--- src/rtl/slow_access_ctl_pkg.sv ---
// -----------------------------------------------------------------------------
// slow_access_ctl_pkg
// Shared definitions for the slow-access controller and the settings register
// that feeds it.
//   slowState_e       : controller state encoding (ST_IDLE/ST_ACCESS/ST_HOLD)
//   TICK_DIV_DEFAULT  : default number of CLK cycles per timeout tick
//   SLOW_TIMEOUT_RST  : value the SlowTimeout field takes out of reset, kept
//                       here so the settings register and this block agree
//   anySlowHit()      : OR over the per-device (select && enable) pairs
// -----------------------------------------------------------------------------
package slow_access_ctl_pkg;

  typedef enum logic [1:0] {
    ST_IDLE   = 2'd0,
    ST_ACCESS = 2'd1,
    ST_HOLD   = 2'd2
  } slowState_e;

  localparam int         TICK_DIV_DEFAULT = 16;
  localparam logic [3:0] SLOW_TIMEOUT_RST = 4'h3;

  // A device counts as a slow hit only when it is both selected by address
  // decode and enabled as slow in the settings register.
  function automatic logic anySlowHit(input logic [5:0] cs, input logic [5:0] en);
    return |(cs & en);
  endfunction

endpackage

--- src/rtl/slow_access_ctl_tick.sv ---
// -----------------------------------------------------------------------------
// slow_tick_prescaler
// Free-running prescaler that produces one tick every TICK_DIV cycles. The
// controller holds it in clear outside the hold window so every hold period
// starts from a fresh count.
// Ports:
//   clk_i   : system clock (rising edge)
//   rst_i   : synchronous active-high reset
//   clear_i : forces the count to zero on the next edge and masks the tick
//   tick_o  : high during the cycle in which the count sits at TICK_DIV-1
// Parameters:
//   TICK_DIV : cycles per tick, legal range 2..256
// -----------------------------------------------------------------------------
module slow_tick_prescaler #(
  parameter int TICK_DIV = 16
) (
  input  logic clk_i,
  input  logic rst_i,
  input  logic clear_i,
  output logic tick_o
);

  localparam int CntW = (TICK_DIV > 1) ? $clog2(TICK_DIV) : 1;
  localparam logic [CntW-1:0] WrapVal = CntW'(TICK_DIV - 1);

  logic [CntW-1:0] count_q;
  logic [CntW-1:0] count_d;

  // Next count: clear wins, otherwise step and wrap at TICK_DIV-1 so that
  // non-power-of-two dividers still give an exact period.
  always_comb begin
    count_d = count_q + CntW'(1);
    if (clear_i) begin
      count_d = '0;
    end else if (count_q == WrapVal) begin
      count_d = '0;
    end
  end

  // Count register with synchronous reset.
  always_ff @(posedge clk_i) begin
    if (rst_i) begin
      count_q <= '0;
    end else begin
      count_q <= count_d;
    end
  end

  // The wrap cycle is the tick; a cleared prescaler never ticks.
  assign tick_o = !clear_i && (count_q == WrapVal);

endmodule

--- src/rtl/slow_access_ctl.sv ---
// -----------------------------------------------------------------------------
// slow_access_ctl
// Decides when the accelerated bus must drop to stock speed. Slow is raised
// for the whole of any access to an enabled slow device and then held for
// SlowTimeout ticks so back-to-back peripheral accesses stay slow.
// Ports:
//   CLK            : system clock, all logic on the rising edge
//   POR            : synchronous active-high reset
//   BACT           : bus cycle active, high for the whole 68k access
//   IACKCS..SndCS  : device selects from address decode
//   SlowIACK..SlowSnd : per-device slow enables
//   SlowClockGate  : clock-gate request bit from the settings register
//   SlowTimeout    : hold time in ticks after a slow access ends
//   Slow           : registered, run the bus at stock speed
//   SlowHit        : one-cycle pulse marking the start of a slow access
//   ClockGate      : registered clock-gate request
// Configuration:
//   SLOW_CLKGATE_EN : when defined, ClockGate follows Slow gated by
//                     SlowClockGate; when undefined ClockGate is tied low.
// -----------------------------------------------------------------------------
module slow_access_ctl
  import slow_access_ctl_pkg::*;
#(
  parameter int TICK_DIV = TICK_DIV_DEFAULT
) (
  input  logic       CLK,
  input  logic       POR,
  input  logic       BACT,
  input  logic       IACKCS,
  input  logic       VIACS,
  input  logic       IWMCS,
  input  logic       SCCCS,
  input  logic       SCSICS,
  input  logic       SndCS,
  input  logic       SlowIACK,
  input  logic       SlowVIA,
  input  logic       SlowIWM,
  input  logic       SlowSCC,
  input  logic       SlowSCSI,
  input  logic       SlowSnd,
  input  logic       SlowClockGate,
  input  logic [3:0] SlowTimeout,
  output logic       Slow,
  output logic       SlowHit,
  output logic       ClockGate
);

  slowState_e state_q;
  slowState_e state_d;
  logic       bactR_q;
  logic [3:0] cnt_q;
  logic [3:0] cnt_d;
  logic       slow_q;
  logic       slowHit_q;
  logic       hitPulse;
  logic       start;
  logic       hit;
  logic       tick;
  logic       prescClear;

  assign start = BACT && !bactR_q;
  assign hit   = anySlowHit({SndCS, SCSICS, SCCCS, IWMCS, VIACS, IACKCS},
                            {SlowSnd, SlowSCSI, SlowSCC, SlowIWM, SlowVIA, SlowIACK});

  // The prescaler only runs while we sit in HOLD. Holding it clear in every
  // other state means the ACCESS->HOLD edge leaves it at zero, so HOLD lasts
  // exactly SlowTimeout*TICK_DIV cycles.
  assign prescClear = (state_q != ST_HOLD);

  slow_tick_prescaler #(
    .TICK_DIV (TICK_DIV)
  ) uTick (
    .clk_i   (CLK),
    .rst_i   (POR),
    .clear_i (prescClear),
    .tick_o  (tick)
  );

  // Next-state logic. A qualifying Start in HOLD is checked before the tick
  // so that a new slow access landing on the final tick re-enters ACCESS and
  // Slow never drops. SlowTimeout is only sampled on the ACCESS->HOLD edge,
  // and cnt is never decremented below zero because HOLD exits at cnt==1.
  always_comb begin
    state_d  = state_q;
    cnt_d    = cnt_q;
    hitPulse = 1'b0;
    case (state_q)
      ST_IDLE: begin
        if (start && hit) begin
          state_d  = ST_ACCESS;
          hitPulse = 1'b1;
        end
      end
      ST_ACCESS: begin
        if (!BACT) begin
          if (SlowTimeout == 4'd0) begin
            state_d = ST_IDLE;
          end else begin
            state_d = ST_HOLD;
            cnt_d   = SlowTimeout;
          end
        end
      end
      ST_HOLD: begin
        if (start && hit) begin
          state_d  = ST_ACCESS;
          hitPulse = 1'b1;
        end else if (tick) begin
          cnt_d = cnt_q - 4'd1;
          if (cnt_q == 4'd1) begin
            state_d = ST_IDLE;
          end
        end
      end
      default: begin
        state_d = ST_IDLE;
      end
    endcase
  end

  // State and output registers. Slow is registered from the next state so it
  // rises one edge after the Start cycle and falls on the same edge the FSM
  // returns to IDLE. Reset overrides everything, including mid-access.
  always_ff @(posedge CLK) begin
    if (POR) begin
      state_q   <= ST_IDLE;
      bactR_q   <= 1'b0;
      cnt_q     <= 4'd0;
      slow_q    <= 1'b0;
      slowHit_q <= 1'b0;
    end else begin
      state_q   <= state_d;
      bactR_q   <= BACT;
      cnt_q     <= cnt_d;
      slow_q    <= (state_d != ST_IDLE);
      slowHit_q <= hitPulse;
    end
  end

  assign Slow    = slow_q;
  assign SlowHit = slowHit_q;

`ifdef SLOW_CLKGATE_EN
  logic clockGate_q;

  // Clock-gate request shares Slow's timing and is forced low whenever the
  // bus is not being held slow.
  always_ff @(posedge CLK) begin
    if (POR) begin
      clockGate_q <= 1'b0;
    end else begin
      clockGate_q <= SlowClockGate && (state_d != ST_IDLE);
    end
  end

  assign ClockGate = clockGate_q;
`else
  logic unusedGate;

  // Feature compiled out: the request bit is accepted but has no effect.
  assign unusedGate = SlowClockGate;
  assign ClockGate  = 1'b0;
`endif

endmodule

--- config.mk ---
export PLATFORM = asap7
export DESIGN_NAME = slow_access_ctl
export DESIGN_NICKNAME = d
export VERILOG_FILES = /design/src/rtl/slow_access_ctl_pkg.sv /design/src/rtl/slow_access_ctl_tick.sv /design/src/rtl/slow_access_ctl.sv
export SDC_FILE = /design/constraint.sdc
export NUM_CORES = 1
export LEC_CHECK = 0
export BUFFER_PORTS_ARGS = -buffer_cell BUFx3_ASAP7_75t_R
export CAP_MARGIN = 10
export CORE_AREA = 1.5 1.5 5.8 7.1
export CORNER = BC
export DETAILED_ROUTE_END_ITERATION = 8
export DIE_AREA = 0 0 7.3 8.6
export GPL_ROUTABILITY_DRIVEN = 0
export PLACE_DENSITY = 0.76
export SKIP_LAST_GASP = 1
export SLEW_MARGIN = 5
export SYNTH_ARGS = -nofsm -noshare
export SYNTH_HDL_FRONTEND = slang
export SYNTH_HIERARCHICAL = 1
export SYNTH_MINIMUM_KEEP_SIZE = 0
export SYNTH_SLANG_ARGS = --single-unit
--- constraint.sdc ---
# times in ps, capacitances in fF
create_clock -name CLK -period 390 [get_ports CLK]
set_clock_uncertainty 10 [all_clocks]
set_input_delay 58.5 -clock CLK [delete_from_list [all_inputs] [get_ports CLK]]
set_output_delay 58.5 -clock CLK [all_outputs]
set_load 1 [all_outputs]
==> results of run 1 <==
[power groups by stage]
stage / sequential (mW) / clock (mW) / combinational, mW
after floorplan: 0.0572 / 0 / 0.0145
after CTS: 0.0557 / 0.0302 / 0.0229
final: 0.0556 / 0.0302 / 0.0228
after detailed placement: 0.0574 / 0 / 0.0228
after global routing: 0.0558 / 0.0319 / 0.0238
after global placement: 0.0574 / 0 / 0.0226
[worst reg2reg max path: stages (launching register included)]
cell	delay (ps)
DFFHQNx1	42
INVx1	14
AND2x2	22
INVx1	20
OR3x1	27
INVx2	9
AND3x1	19
AOI211x1	42
OAI21x1	21
OA211x2	22
[cell type report]
cell class | instances | area (sq um) | share of cell area, %
Multi-Input combinational cell | 53 | 5.64 | 43.2
Clock buffer | 4 | 0.292 | 2.23
Timing Repair Buffer | 20 | 1.75 | 13.4
Sequential cell | 13 | 3.79 | 29.1
Inverter | 8 | 0.365 | 2.79
Tie cell | 1 | 0.0437 | 0.335
Tap cell | 40 | 1.17 | 8.94
[flip-flops by register name, summed over array words and instances, names as in the netlist]
name / flops
uTick/count_q: 4
cnt_q: 4
Slow: 1
state_q: 2
bactR_q: 1
SlowHit: 1
[cell usage in the layout (no fill, tap or decap), types with 4 or more instances in the layout]
master / n
BUFx3: 20
DFFHQNx1: 13
AND2x2: 8
INVx1: 7
NAND2x1: 6
AO21x1: 5
OA211x2: 5
OR3x1: 4
NOR2x1: 4
BUFx2: 4
[kinds of logic (layout without fill, tap and decap cells)]
group | Yosys count | count (layout) | synth area share (%)
simple gates | 31 | 31 | 29.6
buf+inv | 9 | 32 | 4.41
flops | 13 | 13 | 38.2
xor+xnor | 4 | 4 | 6.47
other cells | 1 | 1 | 0.441
compound gates | 18 | 18 | 20.9
[through the flow]
step / cells / power (mW)
finish: 139 / 0.109
global placement: 135 / 0.0800
global route: 139 / 0.111
CTS: 139 / 0.109
detailed placement: 135 / 0.0803
floorplan: 76 / 0.0717
[path summary, 6_finish.rpt]
path | slack [ps] | start | cells after the start | end
max | 137 | state_q[1] | 9 | cnt_q[0]
min | 32 | BACT | 2 | bactR_q
max reg2reg | 137 | state_q[1] | 9 | cnt_q[0]
min reg2reg | 37 | uTick/count_q[2] | 2 | uTick/count_q[2]
[per-layer routing]
layer | track usage, % | vias to the layer above | share of wire, %
M1 | - | 303 | -
M2 | 8.29 | 366 | 38
M3 | 6.90 | 43 | 45
M4 | 1.52 | 9 | 11
M5 | 1.62 | 0 | 4.4
M6 | 0 | 0 | 0
M7 | 0 | - | 0
==> impl_metrics.ini, run 1 <==
[critical_path]
max_stage_delay_ps = 42
slowest_stage = DFFHQNx1
required_ps = 405
crit_type = reg -> reg
critPathCaptureType = register
cp_max_fo = 8
critPathLaunchType = register
critical_path.top_delay_family = compound AO/OA/AOI/OAI gates
worstPathArrival_ps = 269
crit_buf_inv = 3
critPathMostFrequentCell = INVx1
path_cells = INVx1, AND2x2, INVx1, OR3x1, INVx2, AND3x1, AOI211x1, OAI21x1, OA211x2

[drt]
vias = 721
via_per_inst = 5.19
drt-pass1-iter-count = 2
wl_m4_microns = 21
wl_m3_microns = 82
wl_per_cell_microns = 1.32
drt-m2-wl_microns = 70
detail-route-antenna-nets = 0
drtIter0Drc = 17
totalWireLength_microns = 183
post-route-drc-count = 0

[outcome]
status = complete, no violations

[clocking]
cts.repair.resized = 0
clk_transition_reported_paths_ps = 18
clk_path_buf_depth = 2
cts_tree = done
post-cts-setup-buffer-count = 0
insertion_delay_ps = 31
cts_root_buffer = BUFx2
ctsHoldBuffers = 0
htreeDepth = 1
numCtsBuffers = 3
clock-sinks = 13

[synthesis]
netlist.area_leader.share_pct = 38.2
synth-seq-cells = 13
synth_largest_area_cell = DFFHQNx1
synthArstFlopShare_pct = 0
synth.most_common_cell = DFFHQNx1
synthTopCellsByCount = 13 x DFFHQNx1, 8 x AND2x2, 7 x INVx1
ys_warn_count = 33
syn_area_sq_um = 9.91
yosysUniqueCellTypes = 23
synthFlopType = DFFHQNx1
synthTopCellsByArea = DFFHQNx1 38%, AND2x2 7.1%, OA211x2 5.9%
synth_cells = 76
synth_fp_nets = 96
syn_area_per_cell_sq_um = 0.130
ys_seq_area_share_pct = 38.2

[die]
io_pins = 23
initial_core_util_pct = 43.0
fp.dieH_microns = 8.60
fp.dieW_microns = 7.30
fp-row-count = 20
die_area_sq_um = 62.8
design.core.area_sq_um = 23.0

[sta]
rsz0062_at_grt = false
period_minus_slack_ps = 253
holdWs_ps = 31.9
final.setup.tns_ps = 0
final_max_slew_viol_count = 0
setup_viol_count_final = 0
max_freq_ghz = 3.95
fin_ws_ps = 137
finalCritPeriodShare_pct = 64.9
hold_violations = 0
slew_headroom_pct = 74.5
tightestPinTransition_ps = 81.5

[global_routing]
grt_pass1_vias = 718
grt_overflow = 0
gr-usage-all-layers_pct = 3.73
grt_pass1_wl_microns = 307
grt_max_degree = 9

[power]
clockPowerShare_pct = 27.8
p_int_mw = 0.0811
cellLeakagePower_nw = 7.98
p_comb_share_pct = 21.0
vdd_drop_max_uv = 3140
switching_power_mw = 0.0275
p_per_area_nw_per_um2 = 8330
swShare_pct = 25.3
seqPwrFrac_pct = 51.2

[placement]
placed_cell_area_sq_um = 12.8
hpwlAfterDp_microns = 157
io_buffers = 20
post-place-ws_ps = 133

[cells_and_area]
diodes = 0
nets = 120
layout-drive-gt1-share_pct = 47.5
n_fill_cell = 129
area_growth_pct = 31.6
final_design_area_no_fill_sq_um = 13.0
final_util_pct = 56.6

[job]
drv_cap = 0

[worst_hold_path]
min_path_type = in -> reg
Note: power is estimated with default switching activity, not from simulation.
==> run 2: changes to the inputs <==
--- a/config.mk
+++ b/config.mk
@@ -5,14 +5,15 @@
 export SDC_FILE = /design/constraint.sdc
 export NUM_CORES = 1
 export LEC_CHECK = 0
+export ABC_AREA = 1
 export BUFFER_PORTS_ARGS = -buffer_cell BUFx3_ASAP7_75t_R
 export CAP_MARGIN = 10
-export CORE_AREA = 1.5 1.5 5.8 7.1
+export CORE_AREA = 1.5 1.5 6.3 7.6
 export CORNER = BC
 export DETAILED_ROUTE_END_ITERATION = 8
-export DIE_AREA = 0 0 7.3 8.6
+export DIE_AREA = 0 0 7.8 9.1
 export GPL_ROUTABILITY_DRIVEN = 0
-export PLACE_DENSITY = 0.76
+export PLACE_DENSITY = 0.74
 export SKIP_LAST_GASP = 1
 export SLEW_MARGIN = 5
 export SYNTH_ARGS = -nofsm -noshare
==> constraint.sdc (replaced) <==
# times in ps, capacitances in fF
create_clock -name CLK -period 248 [get_ports CLK]
set_clock_uncertainty 10 [all_clocks]
set_input_delay 37.2 -clock CLK [delete_from_list [all_inputs] [get_ports CLK]]
set_output_delay 37.2 -clock CLK [all_outputs]
set_load 1 [all_outputs]
==> run 2 against run 1 <==
Wire length up 5.5%. Clock-buffer cell count unchanged. First-iteration DRC count down 100%. Register-to-register slack worse by 93 ps. Setup slack worse by 93 ps. Design area up 18%. Global-route usage down 0.10 points. Largest cell class unchanged. Largest power group unchanged.
==> impl_metrics.ini, run 2 <==
[critical_path]
worstPathArrival_ps = 218
critPathCaptureType = register
required_ps = 262
crit_type = reg -> reg
slowest_stage = DFFHQNx1
cp_max_fo = 8
critPathLaunchType = register
max_stage_delay_ps = 56
path_cells = NAND2x2, NOR3x1, AND3x1, INVx1, OAI21x1, AND2x2, NOR2x2

[power]
p_int_mw = 0.149
clockPowerShare_pct = 35.8
seqPwrFrac_pct = 43.3
cellLeakagePower_nw = 9.28
switching_power_mw = 0.0522
vdd_drop_max_uv = 5110
p_comb_share_pct = 20.9
swShare_pct = 25.9
p_per_area_nw_per_um2 = 13100
total_power_mw = 0.201

[synthesis]
synth_compound_area_share_pct = 18.7
synthTopCellsByCount = 14 x INVx1, 13 x DFFHQNx1, 13 x NOR2x1
synth_comb_area_leader = simple AND/OR/NAND/NOR gates
synth-simple-area-share_pct = 35.2
synth_fp_nets = 121
synthArstFlopShare_pct = 0
synth-seq-cells = 13
synth.most_common_cell = INVx1
yosysUniqueCellTypes = 23
synth_cells = 101
syn_area_sq_um = 12.1
synthFlopType = DFFHQNx1
syn_area_per_cell_sq_um = 0.119
ys_warn_count = 33
synth_fa_ha_area_share_pct = 0
synth_xor_area_share_pct = 5.32
synthTopCellsByArea = DFFHQNx1 31%, NOR2x1 9.4%, AOI21x1 8.7%
netlist.area_leader.share_pct = 31.4
synth_largest_area_cell = DFFHQNx1
ys_seq_area_share_pct = 31.4

[clocking]
post-cts-setup-buffer-count = 0
insertion_delay_ps = 31
clock-sinks = 13
ctsHoldBuffers = 0
clk_path_buf_depth = 2
cts.repair.resized = 0
cts_root_buffer = BUFx2
numCtsBuffers = 3
htreeDepth = 1
cts_tree = done
clk_transition_reported_paths_ps = 19

[sta]
holdWs_ps = 3.67
finalCritPeriodShare_pct = 82.4
hold_violations = 0
tightestPinTransition_ps = 46.5
final_max_slew_viol_count = 0
slew_headroom_pct = 85.5
final.setup.tns_ps = 0
period_minus_slack_ps = 204
max_freq_ghz = 4.89
setup_viol_count_final = 0
rsz0062_at_grt = false
fin_ws_ps = 43.5

[job]
drv_cap = 0

[worst_hold_path]
min_path_type = in -> reg

[global_routing]
gr-usage-all-layers_pct = 3.63
grt_pass1_vias = 835
grt_pass1_wl_microns = 329
m3_usage_pct = 7.07
busiest_layer = M3
grt_util_m2_pct = 7.02
grt_max_degree = 9
grt_overflow = 0
use_m4_pct = 1.60

[die]
io_pins = 23
die_area_sq_um = 71.0
fp-row-count = 22
fp.dieW_microns = 7.80
fp.dieH_microns = 9.10
design.core.area_sq_um = 28.2
initial_core_util_pct = 42.7

[cells_and_area]
final_design_area_no_fill_sq_um = 15.4
mostFrequentLayoutCell = BUFx3
area_growth_pct = 27.7
diodes = 0
largestRegisters = cnt_q (4), uTick/count_q (4), state_q (2)
layout_common_cells = 20 x BUFx3, 14 x INVx1, 13 x DFFHQNx1, 13 x NOR2x1, 12 x NAND2x1
final_util_pct = 54.5
stdcell_count = 167
n_fill_cell = 164
regArea_sq_um = 3.79
multiInputGateArea_sq_um = 7.14
layout-drive-gt1-share_pct = 36.6
nets = 144

[drt]
via_per_inst = 4.93
totalWireLength_microns = 193
vias = 824
detail-route-antenna-nets = 0
post-route-drc-count = 0
drtIter0Drc = 0
wl_per_cell_microns = 1.16
drt-pass1-iter-count = 1

[placement]
io_buffers = 20
hpwlAfterDp_microns = 165
dpl.cell_count = 163
placed_cell_area_sq_um = 14.9
post-place-ws_ps = 44.0

[outcome]
status = complete, no violations
## run 2: cell types whose count changed in the layout (fill, tap and decap cells not counted), sizes merged, moves of 2 or more
cell,delta
AO21,-2
AOI21,+9
OR3,-4
NAND2,+10
AOI22,-2
AND2,-5
NOR2,+11
INV,+11
OAI21,+4
OA211,-5
## run 2: routing by layer
layer  share of wire, %  wire length, microns
M2                   37                    72
M3                   45                    86
M4                  6.2                    12
M5                   10                    20
M6                    0                     0
M7                    0                     0
## run 2: cell families after synthesis
logic type	Yosys count
DFF	13
xor gates and xnor gates	4
buffers and inverters	21
and+or+nand+nor	42
AOI/OAI and AO/OA	20
other	1
## run 2: path summary, 6_finish.rpt
| kind | from | end | slack [ps] | depth (start not counted) |
|---|---|---|---|---|
| worst max-delay path | state_q[0] | cnt_q[3] | 44 | 7 |
| worst min register to register | uTick/count_q[2] | uTick/count_q[2] | 39 | 2 |
| worst max register to register | state_q[0] | cnt_q[3] | 44 | 7 |
| worst min-delay path | POR | Slow | 4 | 2 |
## run 2: cell type report
type                       count  area share, %
clock buffer                   4           2.94
inverter                      19           6.06
multi-input combinational     66           46.4
sequential                    13           24.6
tap                           44           8.33
tie                            1          0.284
timing repair buffer          20           11.4
## run 2: critical path, delay by kind of cell, from the launching register on
family,cells,cell delay [ps]
AO/OA/AOI/OAI,1,18
AND/OR/NAND/NOR,5,101
buffers and inverters,1,9
flip-flops,1,56
## run 2: power by group through the flow
stage / Combinational (mW) / Sequential, mW / Clock [mW]
global route: 0.0438 / 0.0873 / 0.0752
detailed placement: 0.0421 / 0.0901 / 0
CTS: 0.0422 / 0.0871 / 0.0725
global placement: 0.0416 / 0.0901 / 0
finish: 0.0419 / 0.0871 / 0.0720
floorplan: 0.0294 / 0.0898 / 0
==> run 3: changes to the inputs <==
--- a/config.mk
+++ b/config.mk
@@ -5,15 +5,15 @@
 export SDC_FILE = /design/constraint.sdc
 export NUM_CORES = 1
 export LEC_CHECK = 0
-export ABC_AREA = 1
+export ABC_AREA = 0
 export BUFFER_PORTS_ARGS = -buffer_cell BUFx3_ASAP7_75t_R
 export CAP_MARGIN = 10
-export CORE_AREA = 1.5 1.5 6.3 7.6
+export CORE_AREA = 1.5 1.5 5.8 7.1
 export CORNER = BC
 export DETAILED_ROUTE_END_ITERATION = 8
-export DIE_AREA = 0 0 7.8 9.1
+export DIE_AREA = 0 0 7.3 8.6
 export GPL_ROUTABILITY_DRIVEN = 0
-export PLACE_DENSITY = 0.74
+export PLACE_DENSITY = 0.76
 export SKIP_LAST_GASP = 1
 export SLEW_MARGIN = 5
 export SYNTH_ARGS = -nofsm -noshare
==> constraint.sdc (replaced) <==
# times in ps, capacitances in fF
create_clock -name CLK -period 200 [get_ports CLK]
set_clock_uncertainty 10 [all_clocks]
set_input_delay 30 -clock CLK [delete_from_list [all_inputs] [get_ports CLK]]
set_output_delay 30 -clock CLK [all_outputs]
set_load 1 [all_outputs]
==> run 3 against run 2 <==
Via count fell by 6.7%. Fmax is 0.44% higher. Utilization grew 6.7 points. Clock power fell by 20%. The run now ends with negative setup slack unresolved. Critical path depth up 3. Non-clock buffer count rose by 10. Wire length shrank 7.3%. Sequential power rose by 24%. Sequential cell count unchanged. Die area down 12%. Clock-buffer cell count unchanged. Sequential share of layout area increased by 2.3 points.
==> impl_metrics.ini, run 3 (same netlist as run 1, synthesis figures left out) <==
[clocking]
numCtsBuffers = 3
cts_tree = done
htreeDepth = 1
clock-sinks = 13
cts.repair.resized = 0
post-cts-setup-buffer-count = 0
cts_root_buffer = BUFx2
clk_transition_reported_paths_ps = 17
clk_path_buf_depth = 2
insertion_delay_ps = 30
ctsHoldBuffers = 0

[power]
vdd_drop_max_uv = 6720
cellLeakagePower_nw = 9.68
p_per_area_nw_per_um2 = 15300

[critical_path]
crit_type = reg -> reg
max_stage_delay_ps = 42
worstReg2RegStart = state_q[1]
worstPathArrival_ps = 223
slowest_stage = DFFHQNx1
reg2reg_to = cnt_q[0]
crit_buf_inv = 4
required_ps = 220
critPathLaunchType = register
critical_path.top_delay_family = simple AND/OR/NAND/NOR gates
setup.worst_path.start = state_q[1]
cp_max_fo = 8
ff2ff_setup_slack_ps = -4
critPathCaptureType = register
reg2reg_depth = 10
worst-path-stages = 10
crit_end = cnt_q[0]
path_cells = INVx2, AND2x4, INVx4, OR3x1, INVx2, AND3x1, AOI211x1, BUFx6f, AO21x1, OA211x2
critPathMostFrequentCell = INVx2

[sta]
max_freq_ghz = 4.91
setup_viol_count_final = 2
tightestPinTransition_ps = 42.2
hold_violations = 0
fin_ws_ps = -3.58
final_max_slew_viol_count = 0
rsz0062_at_grt = true
finalCritPeriodShare_pct = 102
period_minus_slack_ps = 204
slew_headroom_pct = 86.8

[outcome]
status = finished with violations
violations = negative setup slack

[drt]
wl_m4_microns = 12
drt-m2-wl_microns = 65
vias = 769
wl_m3_microns = 82
totalWireLength_microns = 179
wl_per_cell_microns = 1.20
detail-route-antenna-nets = 0
top_layer_used = M5
post-route-drc-count = 0
via_per_inst = 5.16
drt-pass1-iter-count = 3
drtIter0Drc = 18

[global_routing]
grt_pass1_wl_microns = 285
grt_overflow = 0
gr-usage-all-layers_pct = 3.54
grt_pass1_vias = 704
grt_max_degree = 9

[die]
fp.dieH_microns = 8.60
fp-row-count = 20
fp.dieW_microns = 7.30
die_area_sq_um = 62.8
design.core.area_sq_um = 23.0
io_pins = 23
initial_core_util_pct = 43.0

[cells_and_area]
final_design_area_no_fill_sq_um = 14.1
stdcell_count = 149
diodes = 0
mostFrequentLayoutCell = BUFx3
largestRegisters = cnt_q (4), uTick/count_q (4), state_q (2)
area_growth_pct = 42.2
layout_common_cells = 29 x BUFx3, 13 x DFFHQNx1, 7 x AND2x2
nets = 130
layout-drive-gt1-share_pct = 54.1

[placement]
post-place-ws_ps = -7.43
dpl.cell_count = 145
io_buffers = 20
hpwlAfterDp_microns = 154
placed_cell_area_sq_um = 13.8

[worst_hold_path]
hold_path.startpoint = BACT
min_path_type = in -> reg

[job]
drv_cap = 0
[run 3: power by group]
group	total [mW]	switching (mW)	internal, mW
Clock	0.0579	0.0313	0.0266
Combinational	0.0498	0.0185	0.0312
Sequential	0.108	0.00407	0.104
[run 3: what timing repair did]
action	in CTS	in global routing
endpoints found under the setup margin	2	5
hold endpoints to repair	0	0
pin swaps	0	4
[run 3: worst min path at each step]
| stage | end | slack, ps | cells after the start |
|---|---|---|---|
| 2_1_floorplan | bactR_q | 24 | 1 |
| 3_3_place_gp | bactR_q | 37 | 2 |
| 3_5_place_dp | bactR_q | 37 | 2 |
| 4_1_cts | bactR_q | 3 | 2 |
| 5_1_grt | bactR_q | 2 | 2 |
| 6_report | bactR_q | 3 | 2 |
[run 3: routing by layer]
layer | vias to the layer above | track usage (%)
M1 | 323 | -
M5 | 0 | 2.66
M2 | 387 | 6.85
M4 | 18 | 1.66
M6 | 0 | 0
M3 | 41 | 6.37
M7 | - | 0
[run 3: cell type report]
cell class	count	area, sq um
Tie cell	1	0.0437
Timing Repair Buffer	30	2.68
Tap cell	40	1.17
Inverter	8	0.423
Multi-Input combinational cell	53	5.70
Sequential cell	13	3.79
Fill cell	134	8.94
Clock buffer	4	0.292
[run 3: through the flow]
step                      hold slack [ps]  TNS (ps)  utilization, %  power [mW]
final                                3.19     -3.62            61.2       0.216
after global routing                 1.92     -21.3            61.2       0.223
after CTS                            2.84     -3.12            61.2       0.217
after detailed placement             37.1     -18.5            59.9       0.162
after global placement               37.1     -13.2            59.9       0.161
after floorplan                      23.6      -102               -       0.141
